**config.mk**
```make
export PLATFORM = asap7
export DESIGN_NAME = clock_mode_ctrl
export DESIGN_NICKNAME = d
export VERILOG_FILES = /design/src/rtl/clock_pkg.sv /design/src/rtl/clock_idle_timer.sv /design/src/rtl/clock_mode_ctrl.sv
export SDC_FILE = /design/constraint.sdc
export NUM_CORES = 1
export LEC_CHECK = 0
export ABC_CLOCK_PERIOD_IN_PS = 244
export BUFFER_PORTS_ARGS = -buffer_cell BUFx2_ASAP7_75t_R
export CORE_MARGIN = 2
export CORE_UTILIZATION = 35
export CORNER = TC
export CTS_CLUSTER_DIAMETER = 8
export CTS_CLUSTER_SIZE = 14
export DETAILED_ROUTE_END_ITERATION = 6
export REMOVE_ABC_BUFFERS = 1
export SYNTH_ARGS = -nofsm -noshare
export SYNTH_HDL_FRONTEND = slang
export SYNTH_HIERARCHICAL = 1
export SYNTH_MINIMUM_KEEP_SIZE = 0
export SYNTH_SLANG_ARGS = --single-unit
```
**constraint.sdc**
```tcl
# times in ps, capacitances in fF
create_clock -name i_clk -period 244 [get_ports i_clk]
set_clock_uncertainty 20 [all_clocks]
set_input_delay 48.8 -clock i_clk [delete_from_list [all_inputs] [get_ports i_clk]]
set_output_delay 48.8 -clock i_clk [all_outputs]
set_load 1 [all_outputs]
```
**src/rtl/clock_pkg.sv**
```systemverilog
// ---------------------------------------------------------------------------
// clock_pkg
// Shared definitions for the MM:SS clock mode controller:
//   - mode_e      : controller state encoding (also the MODE output value)
//   - BLANK_*     : bit positions of each digit within the 4-bit blank vector
//   - blank_mask  : maps a mode and blink phase to the per-digit blank vector
// ---------------------------------------------------------------------------
package clock_pkg;

  typedef enum logic [1:0] {
    MODE_RUN     = 2'd0,
    MODE_SET_MIN = 2'd1,
    MODE_SET_SEC = 2'd2,
    MODE_ILLEGAL = 2'd3
  } mode_e;

  // Digit positions in BLANK (HEX0 .. HEX3)
  localparam int BLANK_SEC_U = 0;
  localparam int BLANK_SEC_T = 1;
  localparam int BLANK_MIN_U = 2;
  localparam int BLANK_MIN_T = 3;

  // Blank the digit pair being set while the blink phase is high.
  function automatic logic [3:0] blank_mask(input mode_e mode, input logic bph);
    logic [3:0] mask;
    mask = 4'b0000;
    case (mode)
      MODE_SET_MIN: begin
        mask[BLANK_MIN_U] = bph;
        mask[BLANK_MIN_T] = bph;
      end
      MODE_SET_SEC: begin
        mask[BLANK_SEC_U] = bph;
        mask[BLANK_SEC_T] = bph;
      end
      default: mask = 4'b0000;
    endcase
    return mask;
  endfunction

endpackage

```
**src/rtl/clock_idle_timer.sv**
```systemverilog
// ---------------------------------------------------------------------------
// clock_idle_timer
// Counts 1 Hz ticks while a set mode is active and flags when TIMEOUT_S
// seconds pass without a key.
//   i_clk     system clock
//   i_rst_n   asynchronous active-low reset
//   i_tick    one-cycle 1 Hz enable
//   i_clear   any key pulse this cycle; restarts the count
//   i_active  high while in a set mode; count held at 0 otherwise
//   o_expire  one-cycle pulse, in the same cycle as the tick that reaches
//             TIMEOUT_S, so the controller can leave on the following edge
// ---------------------------------------------------------------------------
module clock_idle_timer
  import clock_pkg::*;
#(
  parameter int TIMEOUT_S = 10
) (
  input  logic i_clk,
  input  logic i_rst_n,
  input  logic i_tick,
  input  logic i_clear,
  input  logic i_active,
  output logic o_expire
);

  localparam int CW = $clog2(TIMEOUT_S + 1);
  localparam logic [CW-1:0] LAST = CW'(TIMEOUT_S - 1);

  logic [CW-1:0] r_cnt;
  logic          w_expire;

  // A key in the same cycle as the final tick restarts the count instead of expiring.
  assign w_expire = i_active & i_tick & ~i_clear & (r_cnt == LAST);
  assign o_expire = w_expire;

  // Idle second counter.
  always_ff @(posedge i_clk or negedge i_rst_n) begin
    if (!i_rst_n) begin
      r_cnt <= '0;
    end else if (!i_active || i_clear || w_expire) begin
      r_cnt <= '0;
    end else if (i_tick) begin
      r_cnt <= r_cnt + CW'(1);
    end else begin
      r_cnt <= r_cnt;
    end
  end

endmodule

```
**src/rtl/clock_mode_ctrl.sv**
```systemverilog
// ---------------------------------------------------------------------------
// clock_mode_ctrl
// Run / set-minutes / set-seconds sequencer for the MM:SS clock.
//   i_clk     system clock
//   i_rst_n   asynchronous active-low reset
//   i_modep   mode key pulse  (RUN -> SET_MIN -> SET_SEC -> RUN)
//   i_upp     up key pulse    (increments the digit pair being set)
//   i_clrp    clear key pulse (clears both counters in any mode)
//   i_en1hz   1 Hz enable pulse
//   o_secen   seconds count enable (RUN only)
//   o_secup   seconds increment pulse (SET_SEC)
//   o_minup   minutes increment pulse (SET_MIN)
//   o_clro    clear pulse to both counters
//   o_blank   per-digit blank, bit 0 = HEX0 .. bit 3 = HEX3, 1 = off
//   o_mode    current mode (0 RUN, 1 SET_MIN, 2 SET_SEC)
// All outputs are registered; every decision uses the pre-edge state.
// ---------------------------------------------------------------------------
module clock_mode_ctrl
  import clock_pkg::*;
#(
  parameter int TIMEOUT_S = 10
) (
  input  logic       i_clk,
  input  logic       i_rst_n,
  input  logic       i_modep,
  input  logic       i_upp,
  input  logic       i_clrp,
  input  logic       i_en1hz,
  output logic       o_secen,
  output logic       o_secup,
  output logic       o_minup,
  output logic       o_clro,
  output logic [3:0] o_blank,
  output logic [1:0] o_mode
);

  mode_e      r_mode;
  logic       r_bph;
  logic       r_secen;
  logic       r_secup;
  logic       r_minup;
  logic       r_clro;
  logic [3:0] r_blank;

  mode_e      w_mode_nxt;
  logic       w_bph_nxt;
  logic       w_set_active;
  logic       w_key;
  logic       w_expire;

  assign w_set_active = (r_mode == MODE_SET_MIN) || (r_mode == MODE_SET_SEC);
  assign w_key        = i_modep | i_upp | i_clrp;

  clock_idle_timer #(
    .TIMEOUT_S (TIMEOUT_S)
  ) u_idle_timer (
    .i_clk    (i_clk),
    .i_rst_n  (i_rst_n),
    .i_tick   (i_en1hz),
    .i_clear  (w_key),
    .i_active (w_set_active),
    .o_expire (w_expire)
  );

  // Next mode: MODEP outranks timeout; the unused encoding falls back to RUN.
  always_comb begin
    w_mode_nxt = r_mode;
    if (i_modep) begin
      case (r_mode)
        MODE_RUN:     w_mode_nxt = MODE_SET_MIN;
        MODE_SET_MIN: w_mode_nxt = MODE_SET_SEC;
        MODE_SET_SEC: w_mode_nxt = MODE_RUN;
        default:      w_mode_nxt = MODE_RUN;
      endcase
    end else if (r_mode == MODE_ILLEGAL) begin
      w_mode_nxt = MODE_RUN;
    end else if (w_expire) begin
      w_mode_nxt = MODE_RUN;
    end else begin
      w_mode_nxt = r_mode;
    end
  end

  // Next blink phase: restarts dark-off on any mode change and on UPP so a
  // freshly incremented value is visible immediately.
  always_comb begin
    w_bph_nxt = 1'b0;
    if (w_set_active && (w_mode_nxt == r_mode)) begin
      if (i_upp) begin
        w_bph_nxt = 1'b0;
      end else if (i_en1hz) begin
        w_bph_nxt = ~r_bph;
      end else begin
        w_bph_nxt = r_bph;
      end
    end else begin
      w_bph_nxt = 1'b0;
    end
  end

  // Mode FSM, blink phase and registered outputs.
  always_ff @(posedge i_clk or negedge i_rst_n) begin
    if (!i_rst_n) begin
      r_mode  <= MODE_RUN;
      r_bph   <= 1'b0;
      r_secen <= 1'b0;
      r_secup <= 1'b0;
      r_minup <= 1'b0;
      r_clro  <= 1'b0;
      r_blank <= 4'b0000;
    end else begin
      r_mode  <= w_mode_nxt;
      r_bph   <= w_bph_nxt;
      r_secen <= i_en1hz & (r_mode == MODE_RUN);
      // A simultaneous MODEP swallows the increment.
      r_secup <= i_upp & ~i_modep & (r_mode == MODE_SET_SEC);
      r_minup <= i_upp & ~i_modep & (r_mode == MODE_SET_MIN);
      r_clro  <= i_clrp;
      r_blank <= blank_mask(w_mode_nxt, w_bph_nxt);
    end
  end

  assign o_mode  = r_mode;
  assign o_secen = r_secen;
  assign o_secup = r_secup;
  assign o_minup = r_minup;
  assign o_clro  = r_clro;
  assign o_blank = r_blank;

endmodule

```
* Word-level counts from Yosys, hierarchy flattened
Index checks and enable logic that the tools add are counted.
** Word-level totals
- Register bits :: 15
- Word-level logic and storage cells :: 46
** Operators by class
- $add $sub $neg :: 1
- Eq/ne operators :: 7
- Mux-type cells :: 11
- Bitwise operators :: 12
- Reduce and logical (&&, ||, !) cells :: 7
** Operators with widths (count)
- 2-bit 2-to-1 mux :: 5
- 4-bit 2-to-1 mux :: 2
- 1-bit AND :: 7
- 2-bit equality test (second input constant) :: 3
- 4-bit by 1-bit adder with 4-bit output (second input constant) :: 1
- 2-bit by 1-bit equality test with 1-bit output (second input constant) :: 2
- 4-bit equality test (second input constant) :: 1
- 2-bit one-hot mux with 2 select lines :: 1
- 1-bit logical OR :: 3
- 1-bit 2-to-1 mux :: 3
- 1-bit NOT :: 3
- 2-bit equality test :: 1
- 2-bit zero test :: 1
- 1-bit bitwise OR :: 2
- 2-bit nonzero test :: 1
- 1-bit logical AND :: 1
- 1-bit zero test :: 1

* Depth between registers and ports, before layout
Gate-level depths: netlist (run 1).
- Depth after elaboration :: 12
- Depth in mapped cells :: 7
- Depth with buffers taken out :: 7

* By module
The synthesis (run 1) kept the hierarchy.
** Modules (own cells, without submodules)
- clock_mode_ctrl :: instances 1, cells an instance 39, area each 5.905 µm², seq. area each 3.412 µm²
- clock_idle_timer :: instances 1, cells an instance 27, area each 3.616 µm², seq. area each 1.516 µm²

* Least setup slack after synthesis (run 1)
OpenSTA, ideal clock, no wires.
- Path kind :: register -> register
- Start point :: register r_mode[0], in the netlist o_mode[0]
- End point :: register r_blank[1], in the netlist o_blank[1]
- Arrival :: 229.8 ps
- Setup slack :: -24.6 ps
- Stages on the path, launching flop included :: 8
- Buffers on the path :: 1
- Clock period less this slack :: 268.6 ps
- Cells stage by stage :: DFFASRHQNx1 -> BUFx6f -> XOR2x1 -> AND2x2 -> AND4x1 -> NOR2x1 -> AND4x2 -> OA21x2
** Between the ends
- Longest elaborated chain between the ends :: 12
- Elaborated cells between the ends (all ways) :: 17
- Classes of those cells :: eq/ne (5); mux (6); bitwise (3); reduce/logical (3)
** RTL lines
- start, declared :: RTL line clock_mode_ctrl.sv:37 : mode_e r_mode;
- start signal, assigned :: RTL line clock_mode_ctrl.sv:112 : r_mode <= w_mode_nxt;
- 2-bit by 1-bit equality test with 1-bit output or 2-bit equality test (tied branches) :: RTL line clock_mode_ctrl.sv:51 : assign w_set_active = (r_mode == MODE_SET_MIN) || (r_mode == MODE_SET_SEC);
- 1-bit logical OR * :: RTL line clock_mode_ctrl.sv:51
- via w_set_active :: RTL line clock_mode_ctrl.sv:47 : logic w_set_active;
- 1-bit AND * (3 in series) :: RTL line clock_idle_timer.sv:33 : assign w_expire = i_active & i_tick & ~i_clear & (r_cnt == LAST);
- via w_expire :: RTL line clock_mode_ctrl.sv:49 : logic w_expire;
- 2-bit 2-to-1 mux * :: RTL line clock_mode_ctrl.sv:77 : end else if (w_expire) begin
- 2-bit 2-to-1 mux * :: RTL line clock_mode_ctrl.sv:75 : end else if (r_mode == MODE_ILLEGAL) begin
- 2-bit 2-to-1 mux * :: RTL line clock_mode_ctrl.sv:68 : if (i_modep) begin
- 2-bit equality test * :: RTL line clock_mode_ctrl.sv:88 : if (w_set_active && (w_mode_nxt == r_mode)) begin
- 1-bit logical AND * :: RTL line clock_mode_ctrl.sv:88
- 1-bit 2-to-1 mux * :: RTL line clock_mode_ctrl.sv:88
- via w_bph_nxt :: RTL line clock_mode_ctrl.sv:46 : logic w_bph_nxt;
- 2-bit 2-to-1 mux * :: RTL line clock_pkg.sv:27 : case (mode)
- end signal, assigned :: RTL line clock_mode_ctrl.sv:119 : r_blank <= blank_mask(w_mode_nxt, w_bph_nxt);
- end, declared :: RTL line clock_mode_ctrl.sv:43 : logic [3:0] r_blank;
The timed path passes the listed nets; every way through them passes the cells marked *.
A chain may end at the register's enable or synchronous reset.

* Worst setup path in the final report (run 1)
- Start point :: register r_mode[1], in the netlist o_mode[1]
- End point :: register r_blank[1], in the netlist o_blank[1]
Same word-level chain as after synthesis.

==> results.md, run 1 <==
- Status: finished with violations
- Failing checks: negative setup slack
- Final-stage net count: 112
- Cell area after layout: 13.2 um^2
- M3 WL: 76 um
- Gpl congestion: 0.480
- TritonCTS clock tree: done
- Synth-to-layout area growth: 38.7%
- Clk sink count: 13
- Share of cells above drive strength 1: 47.6%
- ANT cells: 0
- LEAKAGE: 9.95 nW
- Sequential power share: 35.6%
- Placed Cells: 133
- Psw: 0.0000614 W
- Clock Path Buffers: 2
- Most frequent cells in the layout: BUFx2 (21), DFFASRHQNx1 (13), TIEHIx1 (13), INVx1 (11), BUFx3 (10)
- Top-Level Pins: 16
- Max cap viols: 0
- Final Slew Violations: 0
- Final setup viols: 3
- DRT iter0 DRCs: 11
- Vias in the first global route: 599
- Crit path arrival time: 263 ps
- First-pass detailed-route iteration total: 2
- Pre-CTS WS: -11.8 ps
- Row count: 18
- Post-synth cell types: 22
- Synth Register Bits: 13
- Clk network pwr share: 20.9%
- Yosys top cell by area: DFFASRHQNx1
- Power, Total: 0.000174 W
- GRT Total Usage: 2.47%
- Worst slew pin tran: 57.9 ps
- Critical Path Fanout Max: 3
- Dpl hpwl: 136 um
- DR vias/cell: 4.56
- Port Buffers: 15
- Number of routed nets with antenna violations: 0
- Gr ovfl total: 0
- Maximum clock rate: 3860 MHz
- Vias: 643
- WL/cell: 1.16 um
- Final WL: 163 um
- Sw frac: 35.4%
- HP Class: in -> async
- Crit Path Class: reg -> reg
- Placed inst area: 12.6 um^2
- Initial Util: 38.2%
- Register area share after synthesis: 51.8%
- Yosys warns: 33
- M4 wire length: 7 um
- H-Tree Depth: 1
- Die Footprint: 84.9 um^2
- Peak supply drop: 5.83 mV
- Clk slew on worst S/H paths: 24 ps
- Crit end category: flip-flop
- Dominant cells by area after synthesis: DFFASRHQNx1 (52%), OA21x2 (6.4%), INVx1 (6.0%)
- Root buffer cell: BUFx2
- Fin crit share: 106%
- Power Dens Cells: 13200 nW/um^2
- Largest net degree at the start of global routing: 14
- Int Power: 0.000112 W
- Die Wd: 9.22 um
- Tmin final: 259 ps
- Commonest non-fill, non-tap cell in the layout: BUFx2
- Setup crit start kind: flip-flop
- CP required: 248 ps
- Synth Instances: 66
- Hold Vio Cnt, Final: 0
- Core area: 24.9 um^2
- Non-filler cells, final: 141
- Number of fill cells: 132
- First-pass GRT wire length: 266 um
- Min setup slack post-route: -14.9 ps
- Mapped Avg Cell Area: 0.144 um^2
- Clock Latency Late Sink: 41 ps
- CTS Buf Count: 3
- RSZ-0062 raised after global routing: yes
- Cell area after synthesis: 9.52 um^2
- Die Y: 9.22 um
- Combinational group share of total power: 43.5%
- DRC viols: 0
- WL M2: 62 um
- Synth top area share: 51.8%
- Rel. slew slack: 81.9%
==> cell usage after synthesis <==
master,n
DFFASRHQNx1,13
INVx1,13
OA21x2,6
AND3x1,4
AND4x1,4
NOR2x1,4
AND2x2,2
AND2x4,2
BUFx2,2
OA211x2,2
OR3x1,2
TIEHIx1,2
AND4x2,1
AOI21x1,1
BUFx6f,1
INVx2,1
INVx3,1
NAND2x1,1
OR2x2,1
XNOR2x1,1
XNOR2x2,1
XOR2x1,1
==> area by class of cell <==
cell class	count	area (um^2)	area share (%)
timing repair buffer	27	2.11	16.0
tap	36	1.05	7.95
sequential	13	4.93	37.3
inverter	15	0.744	5.63
clock buffer	4	0.292	2.21
multi-input combinational	33	3.51	26.6
tie	13	0.569	4.30
==> worst paths after layout <==
kind / slack (ps) / cells after the start / start / endpoint
max in group asynchronous: 183 / 2 / i_rst_n / r_bph
worst max register to register: -15 / 6 / o_mode[1] / o_blank[1]
worst min-delay path: 0.6 / 2 / i_rst_n / o_minup
min in group i_clk: 5 / 2 / i_clrp / o_clro
worst min register to register: 60 / 2 / o_mode[1] / r_bph
worst max-delay path: -15 / 6 / o_mode[1] / o_blank[1]
==> logic make-up after synthesis <==
kind of cell    share of synthesized area [%]
simple gates                             21.4
compound gates                           10.1
xor+xnor                                 5.36
buf+inv                                  10.4
other cells                             0.919
flops                                    51.8
==> per-stage QoR <==
stage                     setup TNS, ps  hold WS (ps)  util, %
after global placement            -23.8          35.4     50.4
after global routing              -49.6          1.85     53.0
after detailed placement          -28.3          35.4     50.4
final                             -28.1         0.565     53.0
after floorplan                    -110          7.64        -
after CTS                         -29.8          1.06     52.9
==> state kept, by name (all words and copies together) (netlist names) <==
signal,count
o_blank,2
o_clro,1
o_minup,1
o_mode,2
o_secen,1
o_secup,1
r_bph,1
u_idle_timer/r_cnt,4
==> metal layers <==
metal,share of wire (%),GRT usage [%]
M2,38,4.85
M3,47,4.38
M4,4.3,0.656
M5,10,2.33
M6,0,0
M7,0,0
==> power groups by stage <==
stage | registers, W | logic, W | clock network (W)
after floorplan | 0.0000676 | 0.0000355 | 0
after global placement | 0.0000632 | 0.0000674 | 0
after detailed placement | 0.0000633 | 0.0000672 | 0
after CTS | 0.0000619 | 0.0000753 | 0.0000372
after global routing | 0.0000624 | 0.0000796 | 0.0000397
final | 0.0000619 | 0.0000756 | 0.0000363
==> worst max-delay path, cell delays in order, from the launching register on <==
cell and delay [ps]:
DFFASRHQNx1 69, XOR2x1 31, AND2x2 23, AND4x1 21
NOR2x1 15, AND4x2 39, OA21x2 23
==> what timing repair did <==
item,CTS,global route
endpoints found under the hold margin,14,0
cloned,0,0
setup buffers,2,0
resized for setup,1,2
hold buffers,2,0
pin swaps,5,0
endpoints found under the setup margin,5,5
Note: power is estimated with default switching activity, not from simulation.
==> run 2: changes to the inputs <==
--- a/config.mk
+++ b/config.mk
@@ -5,6 +5,7 @@
 export SDC_FILE = /design/constraint.sdc
 export NUM_CORES = 1
 export LEC_CHECK = 0
+export ABC_AREA = 1
 export ABC_CLOCK_PERIOD_IN_PS = 244
 export BUFFER_PORTS_ARGS = -buffer_cell BUFx2_ASAP7_75t_R
 export CORE_MARGIN = 2
==> results.md, run 2 <==
- Int Power: 0.000139 W (+23%)
- RSZ-0062 raised after global routing: yes
- Clk sink count: 13 (unchanged)
- CTS Buf Count: 3 (unchanged)
- Yosys top cell by area: DFFASRHQNx1
- Psw: 0.0000907 W (+48%)
- First-pass detailed-route iteration total: 2 (unchanged)
- Pre-CTS WS: -5.84 ps (+5.96 ps)
- Power Dens Cells: 15500 nW/um^2 (+18%)
- LEAKAGE: 9.90 nW (-0.53%)
- ANT cells: 0 (unchanged)
- Post-layout util: 53.5% (+0.54 points)
- Maximum clock rate: 4200 MHz (+8.8%)
- Dominant cells by area after synthesis: DFFASRHQNx1 (47%), INVx1 (5.4%), NOR2x1 (5.0%)
- Core area: 27.7 um^2 (+11%)
- TritonCTS clock tree: done
- Hold Vio Cnt, Final: 0 (unchanged)
- Peak supply drop: 6.10 mV (+4.5%)
- Max cap viols: 0 (unchanged)
- Min setup slack post-route: 6.09 ps (+21.0 ps)
- Max reg flops: 4 (unchanged)
- Status: finished clean
- Vias in the first global route: 699 (+17%)
- CP required: 250 ps (about the same)
- Largest net degree at the start of global routing: 10 (-4)
- Sw frac: 39.5% (+4.2 points)
- Yosys warns: 33 (unchanged)
- Final WL: 184 um (+13%)
- Combinational group share of total power: 49.1% (+5.6 points)
- Critical Path Fanout Max: 3 (unchanged)
- Synth-to-layout area growth: 40.5%
- Clock Latency Late Sink: 43 ps (+2 ps)
- Row count: 19 (+1)
- Setup crit start kind: flip-flop
- Die Footprint: 90.1 um^2 (+6.1%)
- Clk slew on worst S/H paths: 27 ps (+3 ps)
- Crit end category: flip-flop
- Number of routed nets with antenna violations: 0 (unchanged)
- Final setup viols: 0 (-3)
- Root buffer cell: BUFx2
- DRT iter0 DRCs: 4 (-7)
- Register area share after synthesis: 46.7% (-5.1 points)
- Dpl hpwl: 151 um (+11%)
- Cell area after synthesis: 10.6 um^2 (+11%)
- Share of cells above drive strength 1: 43.1% (-4.5 points)
- Gr ovfl total: 0 (unchanged)
- Post-synth cell types: 22 (unchanged)
- Fraction of registers with async set/reset: 100% (unchanged)
- Commonest non-fill, non-tap cell in the layout: BUFx2
- Clk network pwr share: 22.7% (+1.8 points)
- Port Buffers: 15 (unchanged)
- DR vias/cell: 4.69 (+2.9%)
- Rel. slew slack: 86.5% (+4.6 points)
- Die Y: 9.49 um (+3.0%)
- Top-Level Pins: 16 (unchanged)
- Synth top area share: 46.7% (-5.1 points)
- Most frequent cells after synthesis: DFFASRHQNx1 (13), INVx1 (13), NOR2x1 (6)
- Crit Path Class: reg -> reg
- Crit path arrival time: 244 ps (-20 ps)
- H-Tree Depth: 1 (unchanged)
- Gpl congestion: 0.472 (-1.7%)
- GRT Total Usage: 2.74% (+0.27 points)
- Final-stage net count: 123 (+9.8%)
- Die Wd: 9.49 um (+3.0%)
- Ys flop type: DFFASRHQNx1
- First-pass GRT wire length: 308 um (+16%)
- Sequential power share: 28.2% (-7.4 points)
- Most frequent cells in the layout: BUFx2 (23), INVx1 (13), DFFASRHQNx1 (13), TIEHIx1 (13), BUFx3 (11)
- Synth Instances: 73 (+11%)
- WL/cell: 1.19 um (+3.4%)
- HP Class: in -> async
- Final Slew Violations: 0 (unchanged)
- Worst slew pin tran: 43.1 ps (-14.8 ps)
- Tmin final: 238 ps (-21.0 ps)
- Clock Path Buffers: 2 (unchanged)
- Synth Register Bits: 13 (unchanged)
- Mapped Avg Cell Area: 0.145 um^2 (+0.24%)
- Final hold slack: 11.3 ps (+10.8 ps)
- Top reg by flops: u_idle_timer/r_cnt
- Fin crit share: 97.5% (-8.6 points)
- Initial Util: 38.1% (-0.082 points)
- DRC viols: 0 (unchanged)
- Vias: 723 (+12%)
- Setup_tns: 0 ps (+28.1 ps)
run 2: path summary, 6_finish.rpt:
path	start	to	slack [ps]	cells after the start
max reg2reg	o_mode[0]	r_bph	6	6
max in group asynchronous	i_rst_n	o_minup	143	4
min reg2reg	u_idle_timer/r_cnt[3]	u_idle_timer/r_cnt[3]	58	2
max	o_mode[0]	r_bph	6	6
min	i_rst_n	u_idle_timer/r_cnt[3]	11	3
min in group i_clk	i_clrp	o_clro	19	3
run 2: cells by family after synthesis:
kind of cell	count (synthesis)	synth area share, %
flops	13	46.7
compound gates	10	11.6
simple gates	24	26.9
other cells	2	0.829
buf+inv	22	10.9
xor+xnor	2	3.04
run 2: cell type report:
type	instances	area, um^2
well taps	38	1.11
flip-flops and latches	13	4.93
clock buffers	4	0.423
fillers	150	12.9
inverters	19	0.933
multi-input cells	36	4.45
tie cells	13	0.569
repair buffers	31	2.42
run 2: metal layers:
metal	GRT usage, %	share of wire (%)	vias to the layer above	wire length [um]
M3	5.52	52	25	96
M5	1.24	4.3	0	8
M1	-	-	289	-
M2	5.34	37	395	68
M7	0	0	-	0
M4	1.22	5.4	14	10
M6	0	0	0	0
run 2: worst max-delay path, stage by stage, from the launching register on:
cell and delay, ps:
DFFASRHQNx1 66, XOR2x2 40, NAND2x2 15, NOR3x1 21, NOR3x1 25, NAND3x2 22, INVx2 10
run 2: power groups by stage:
| stage | Clock [W] | Sequential, W | Combinational, W |
|---|---|---|---|
| after CTS | 0.0000526 | 0.0000649 | 0.000112 |
| after global placement | 0 | 0.0000661 | 0.000103 |
| final | 0.0000520 | 0.0000647 | 0.000113 |
| after detailed placement | 0 | 0.0000664 | 0.000104 |
| after global routing | 0.0000544 | 0.0000653 | 0.000118 |
| after floorplan | 0 | 0.0000712 | 0.0000675 |
run 2: metrics by stage:
step                      cells  power [W]  instance area (um^2)
after floorplan              81   0.000139                  10.8
after global placement      144   0.000169                  13.9
after detailed placement    144   0.000170                  13.9
after CTS                   153   0.000229                  14.7
after global routing        154   0.000238                  14.8
final                       154   0.000229                  14.8
run 2: repair_timing:
| action | 4_1_cts | 5_1_grt |
|---|---|---|
| pin swaps | 3 | 5 |
| setup buffers | 1 | 0 |
| resized for setup | 0 | 1 |
| setup endpoints to repair | 5 | 5 |
| endpoints found under the hold margin | 14 | 1 |
| hold buffers | 4 | 1 |
==> run 3: changes to the inputs <==
--- a/config.mk
+++ b/config.mk
@@ -5,7 +5,6 @@
 export SDC_FILE = /design/constraint.sdc
 export NUM_CORES = 1
 export LEC_CHECK = 0
-export ABC_AREA = 1
 export ABC_CLOCK_PERIOD_IN_PS = 244
 export BUFFER_PORTS_ARGS = -buffer_cell BUFx2_ASAP7_75t_R
 export CORE_MARGIN = 2
@@ -14,6 +13,7 @@
 export CTS_CLUSTER_DIAMETER = 8
 export CTS_CLUSTER_SIZE = 14
 export DETAILED_ROUTE_END_ITERATION = 6
+export PLACE_DENSITY = 0.69
 export REMOVE_ABC_BUFFERS = 1
 export SYNTH_ARGS = -nofsm -noshare
 export SYNTH_HDL_FRONTEND = slang
==> results.md, run 3 (synthesis gave the netlist of run 1 again) <==
- Hold Vio Cnt, Final: 0 (unchanged)
- ANT cells: 0 (unchanged)
- Final Slew Violations: 0 (unchanged)
- Die Wd: 9.22 um (-2.9%)
- Non-filler cells, final: 141 (-8.4%)
- Setup_tns: -29.1 ps (-29.1 ps)
- Min setup slack post-route: -15.0 ps (-21.1 ps)
- HP Class: in -> async
- Rel. slew slack: 82.5% (-4.0 points)
- Fin crit share: 106% (+8.7 points)
- Post-layout util: 53.0% (-0.54 points)
- Clk sink count: 13 (unchanged)
- WL M2: 75 um (+10%)
- Synth-to-layout area growth: 38.7%
- Cell area after layout: 13.2 um^2 (-11%)
- GRT Total Usage: 2.62% (-0.12 points)
- Multi-input gate area: 3.51 um^2 (-21%)
- Delay of the slowest critical-path stage: 69 ps (+3 ps)
- Placed Cells: 132 (-8.3%)
- Final-stage net count: 112 (-8.9%)
- Number of routed nets with antenna violations: 0 (unchanged)
- TritonCTS clock tree: done
- Most frequent cells in the layout: BUFx2 (21), DFFASRHQNx1 (13), TIEHIx1 (13), INVx1 (11), BUFx3 (10)
- RSZ-0062 raised after global routing: yes
- Row count: 18 (-1)
- Commonest non-fill, non-tap cell in the layout: BUFx2
- WP buf/inv: 0 (-1)
- H-Tree Depth: 1 (unchanged)
- Root buffer cell: BUFx2
- Final WL: 174 um (-5.4%)
- Core area: 24.9 um^2 (-10%)
- Clock Path Buffers: 2 (unchanged)
- Tmin final: 259 ps (+21.1 ps)
- Slowest CP cell: DFFASRHQNx1
- WL/cell: 1.23 um (+3.3%)
- Critical Path Fanout Max: 3 (unchanged)
- Crit end category: flip-flop
- Top reg by flops: u_idle_timer/r_cnt
- Final setup viols: 3 (+3)
- Max cap viols: 0 (unchanged)
- Register area: 4.93 um^2 (unchanged)
- DR vias/cell: 4.70 (about the same)
- Share of cells above drive strength 1: 47.6% (+4.5 points)
- Critical-path cell list: XOR2x1, AND2x2, AND4x1, NOR2x1, AND4x2, OA21x2
- M3 WL: 81 um (-16%)
- CP required: 251 ps (about the same)
- Failing checks: negative setup slack
- Port Buffers: 15 (unchanged)
- First-pass detailed-route iteration total: 2 (unchanged)
- Setup crit start kind: flip-flop
- Status: finished with violations
- Dpl hpwl: 150 um (-0.66%)
- First-pass GRT wire length: 291 um (-5.5%)
- Die Y: 9.22 um (-2.9%)
- Peak supply drop: 6.27 mV (+2.8%)
- Maximum clock rate: 3860 MHz (-8.2%)
- DRC viols: 0 (unchanged)
- Top-Level Pins: 16 (unchanged)
- Die Footprint: 84.9 um^2 (-5.7%)
- LEAKAGE: 9.79 nW (-1.1%)
- Number of fill cells: 127 (-15%)
- Power Dens Cells: 13400 nW/um^2 (-13%)
- Cell family with most CP delay: simple AND/OR/NAND/NOR gates
- Vias in the first global route: 672 (-3.9%)
- Initial Util: 38.2% (+0.082 points)
- Gpl congestion: 0.484 (+2.5%)
- Crit path arrival time: 266 ps (+22 ps)
- Placed inst area: 12.5 um^2 (-10%)
- Max reg flops: 4 (unchanged)
- Clk slew on worst S/H paths: 23 ps (-4 ps)
- M4 wire length: 11 um (+10%)
- Worst slew pin tran: 56.0 ps (+12.9 ps)
- Vias: 662 (-8.4%)
- Crit Path Class: reg -> reg
- Clock Latency Late Sink: 41 ps (-2 ps)
- CTS Buf Count: 3 (unchanged)
- Largest net degree at the start of global routing: 14 (+4)
- Gr ovfl total: 0 (unchanged)
- DRT iter0 DRCs: 9 (+5)
## run 3: cell count changes in the layout (fill, tap and decap cells not counted), moves of 3 or more
cell     delta
OA21x2      +6
AND4x1      +4
INVx2       -3
NOR2x2      -3
NOR3x1      -3
OAI21x1     -3
## run 3: per-stage QoR
stage | hold slack [ps] | setup WS, ps | power, W
6_report | 0.965 | -15.0 | 0.000178
5_1_grt | 1.14 | -19.4 | 0.000185
4_1_cts | 1.32 | -16.1 | 0.000175
3_5_place_dp | 35.7 | -14.0 | 0.000131
3_3_place_gp | 35.5 | -8.83 | 0.000130
2_1_floorplan | 7.64 | -32.0 | 0.000103
## run 3: layer usage
layer	global-route usage, %	vias up	part of all wire [%]
M7	0	-	0
M6	0	0	0
M5	0.997	0	3.4
M4	1.27	9	6.3
M3	5.05	29	47
M2	5.44	359	43
M1	-	265	-
## run 3: path summary, 6_finish.rpt
path,endpoint,cells after the start,slack [ps],from
worst max-delay path,o_blank[1],6,-15,o_mode[0]
worst min-delay path,u_idle_timer/r_cnt[2],2,1,i_rst_n
worst max register to register,o_blank[1],6,-15,o_mode[0]
worst min register to register,r_bph,2,60,o_mode[1]
max in group asynchronous,o_minup,2,185,i_rst_n
min in group i_clk,o_clro,2,5,i_clrp
## run 3: worst reg2reg max path: cells and delay by family, from the launching register on
family / cells / stage delay, ps
DFF: 1 / 69
AOI/OAI and AO/OA: 1 / 24
xor gates and xnor gates: 1 / 33
and+or+nand+nor: 4 / 99
## run 3: repair_timing
| action | CTS | global route |
|---|---|---|
| setup buffers | 2 | 1 |
| gates resized for setup | 1 | 2 |
| pin swaps | 5 | 0 |
| endpoints found under the setup margin | 5 | 5 |
| endpoints found under the hold margin | 14 | 0 |
| hold buffers | 2 | 0 |
## run 3: final cells by class
| cell class | count | area share (%) |
|---|---|---|
| Sequential cell | 13 | 37.3 |
| Multi-Input combinational cell | 33 | 26.6 |
| Timing Repair Buffer | 27 | 16.0 |
| Tap cell | 36 | 7.95 |
| Inverter | 15 | 5.63 |
| Tie cell | 13 | 4.30 |
| Clock buffer | 4 | 2.21 |
## run 3: report_power, final
part	internal (W)	leakage (nW)	switching, W
registers	0.0000561	1.95	0.00000581
clock network	0.0000166	0.273	0.0000197
logic	0.0000421	7.57	0.0000372
total	0.000115	9.79	0.0000628
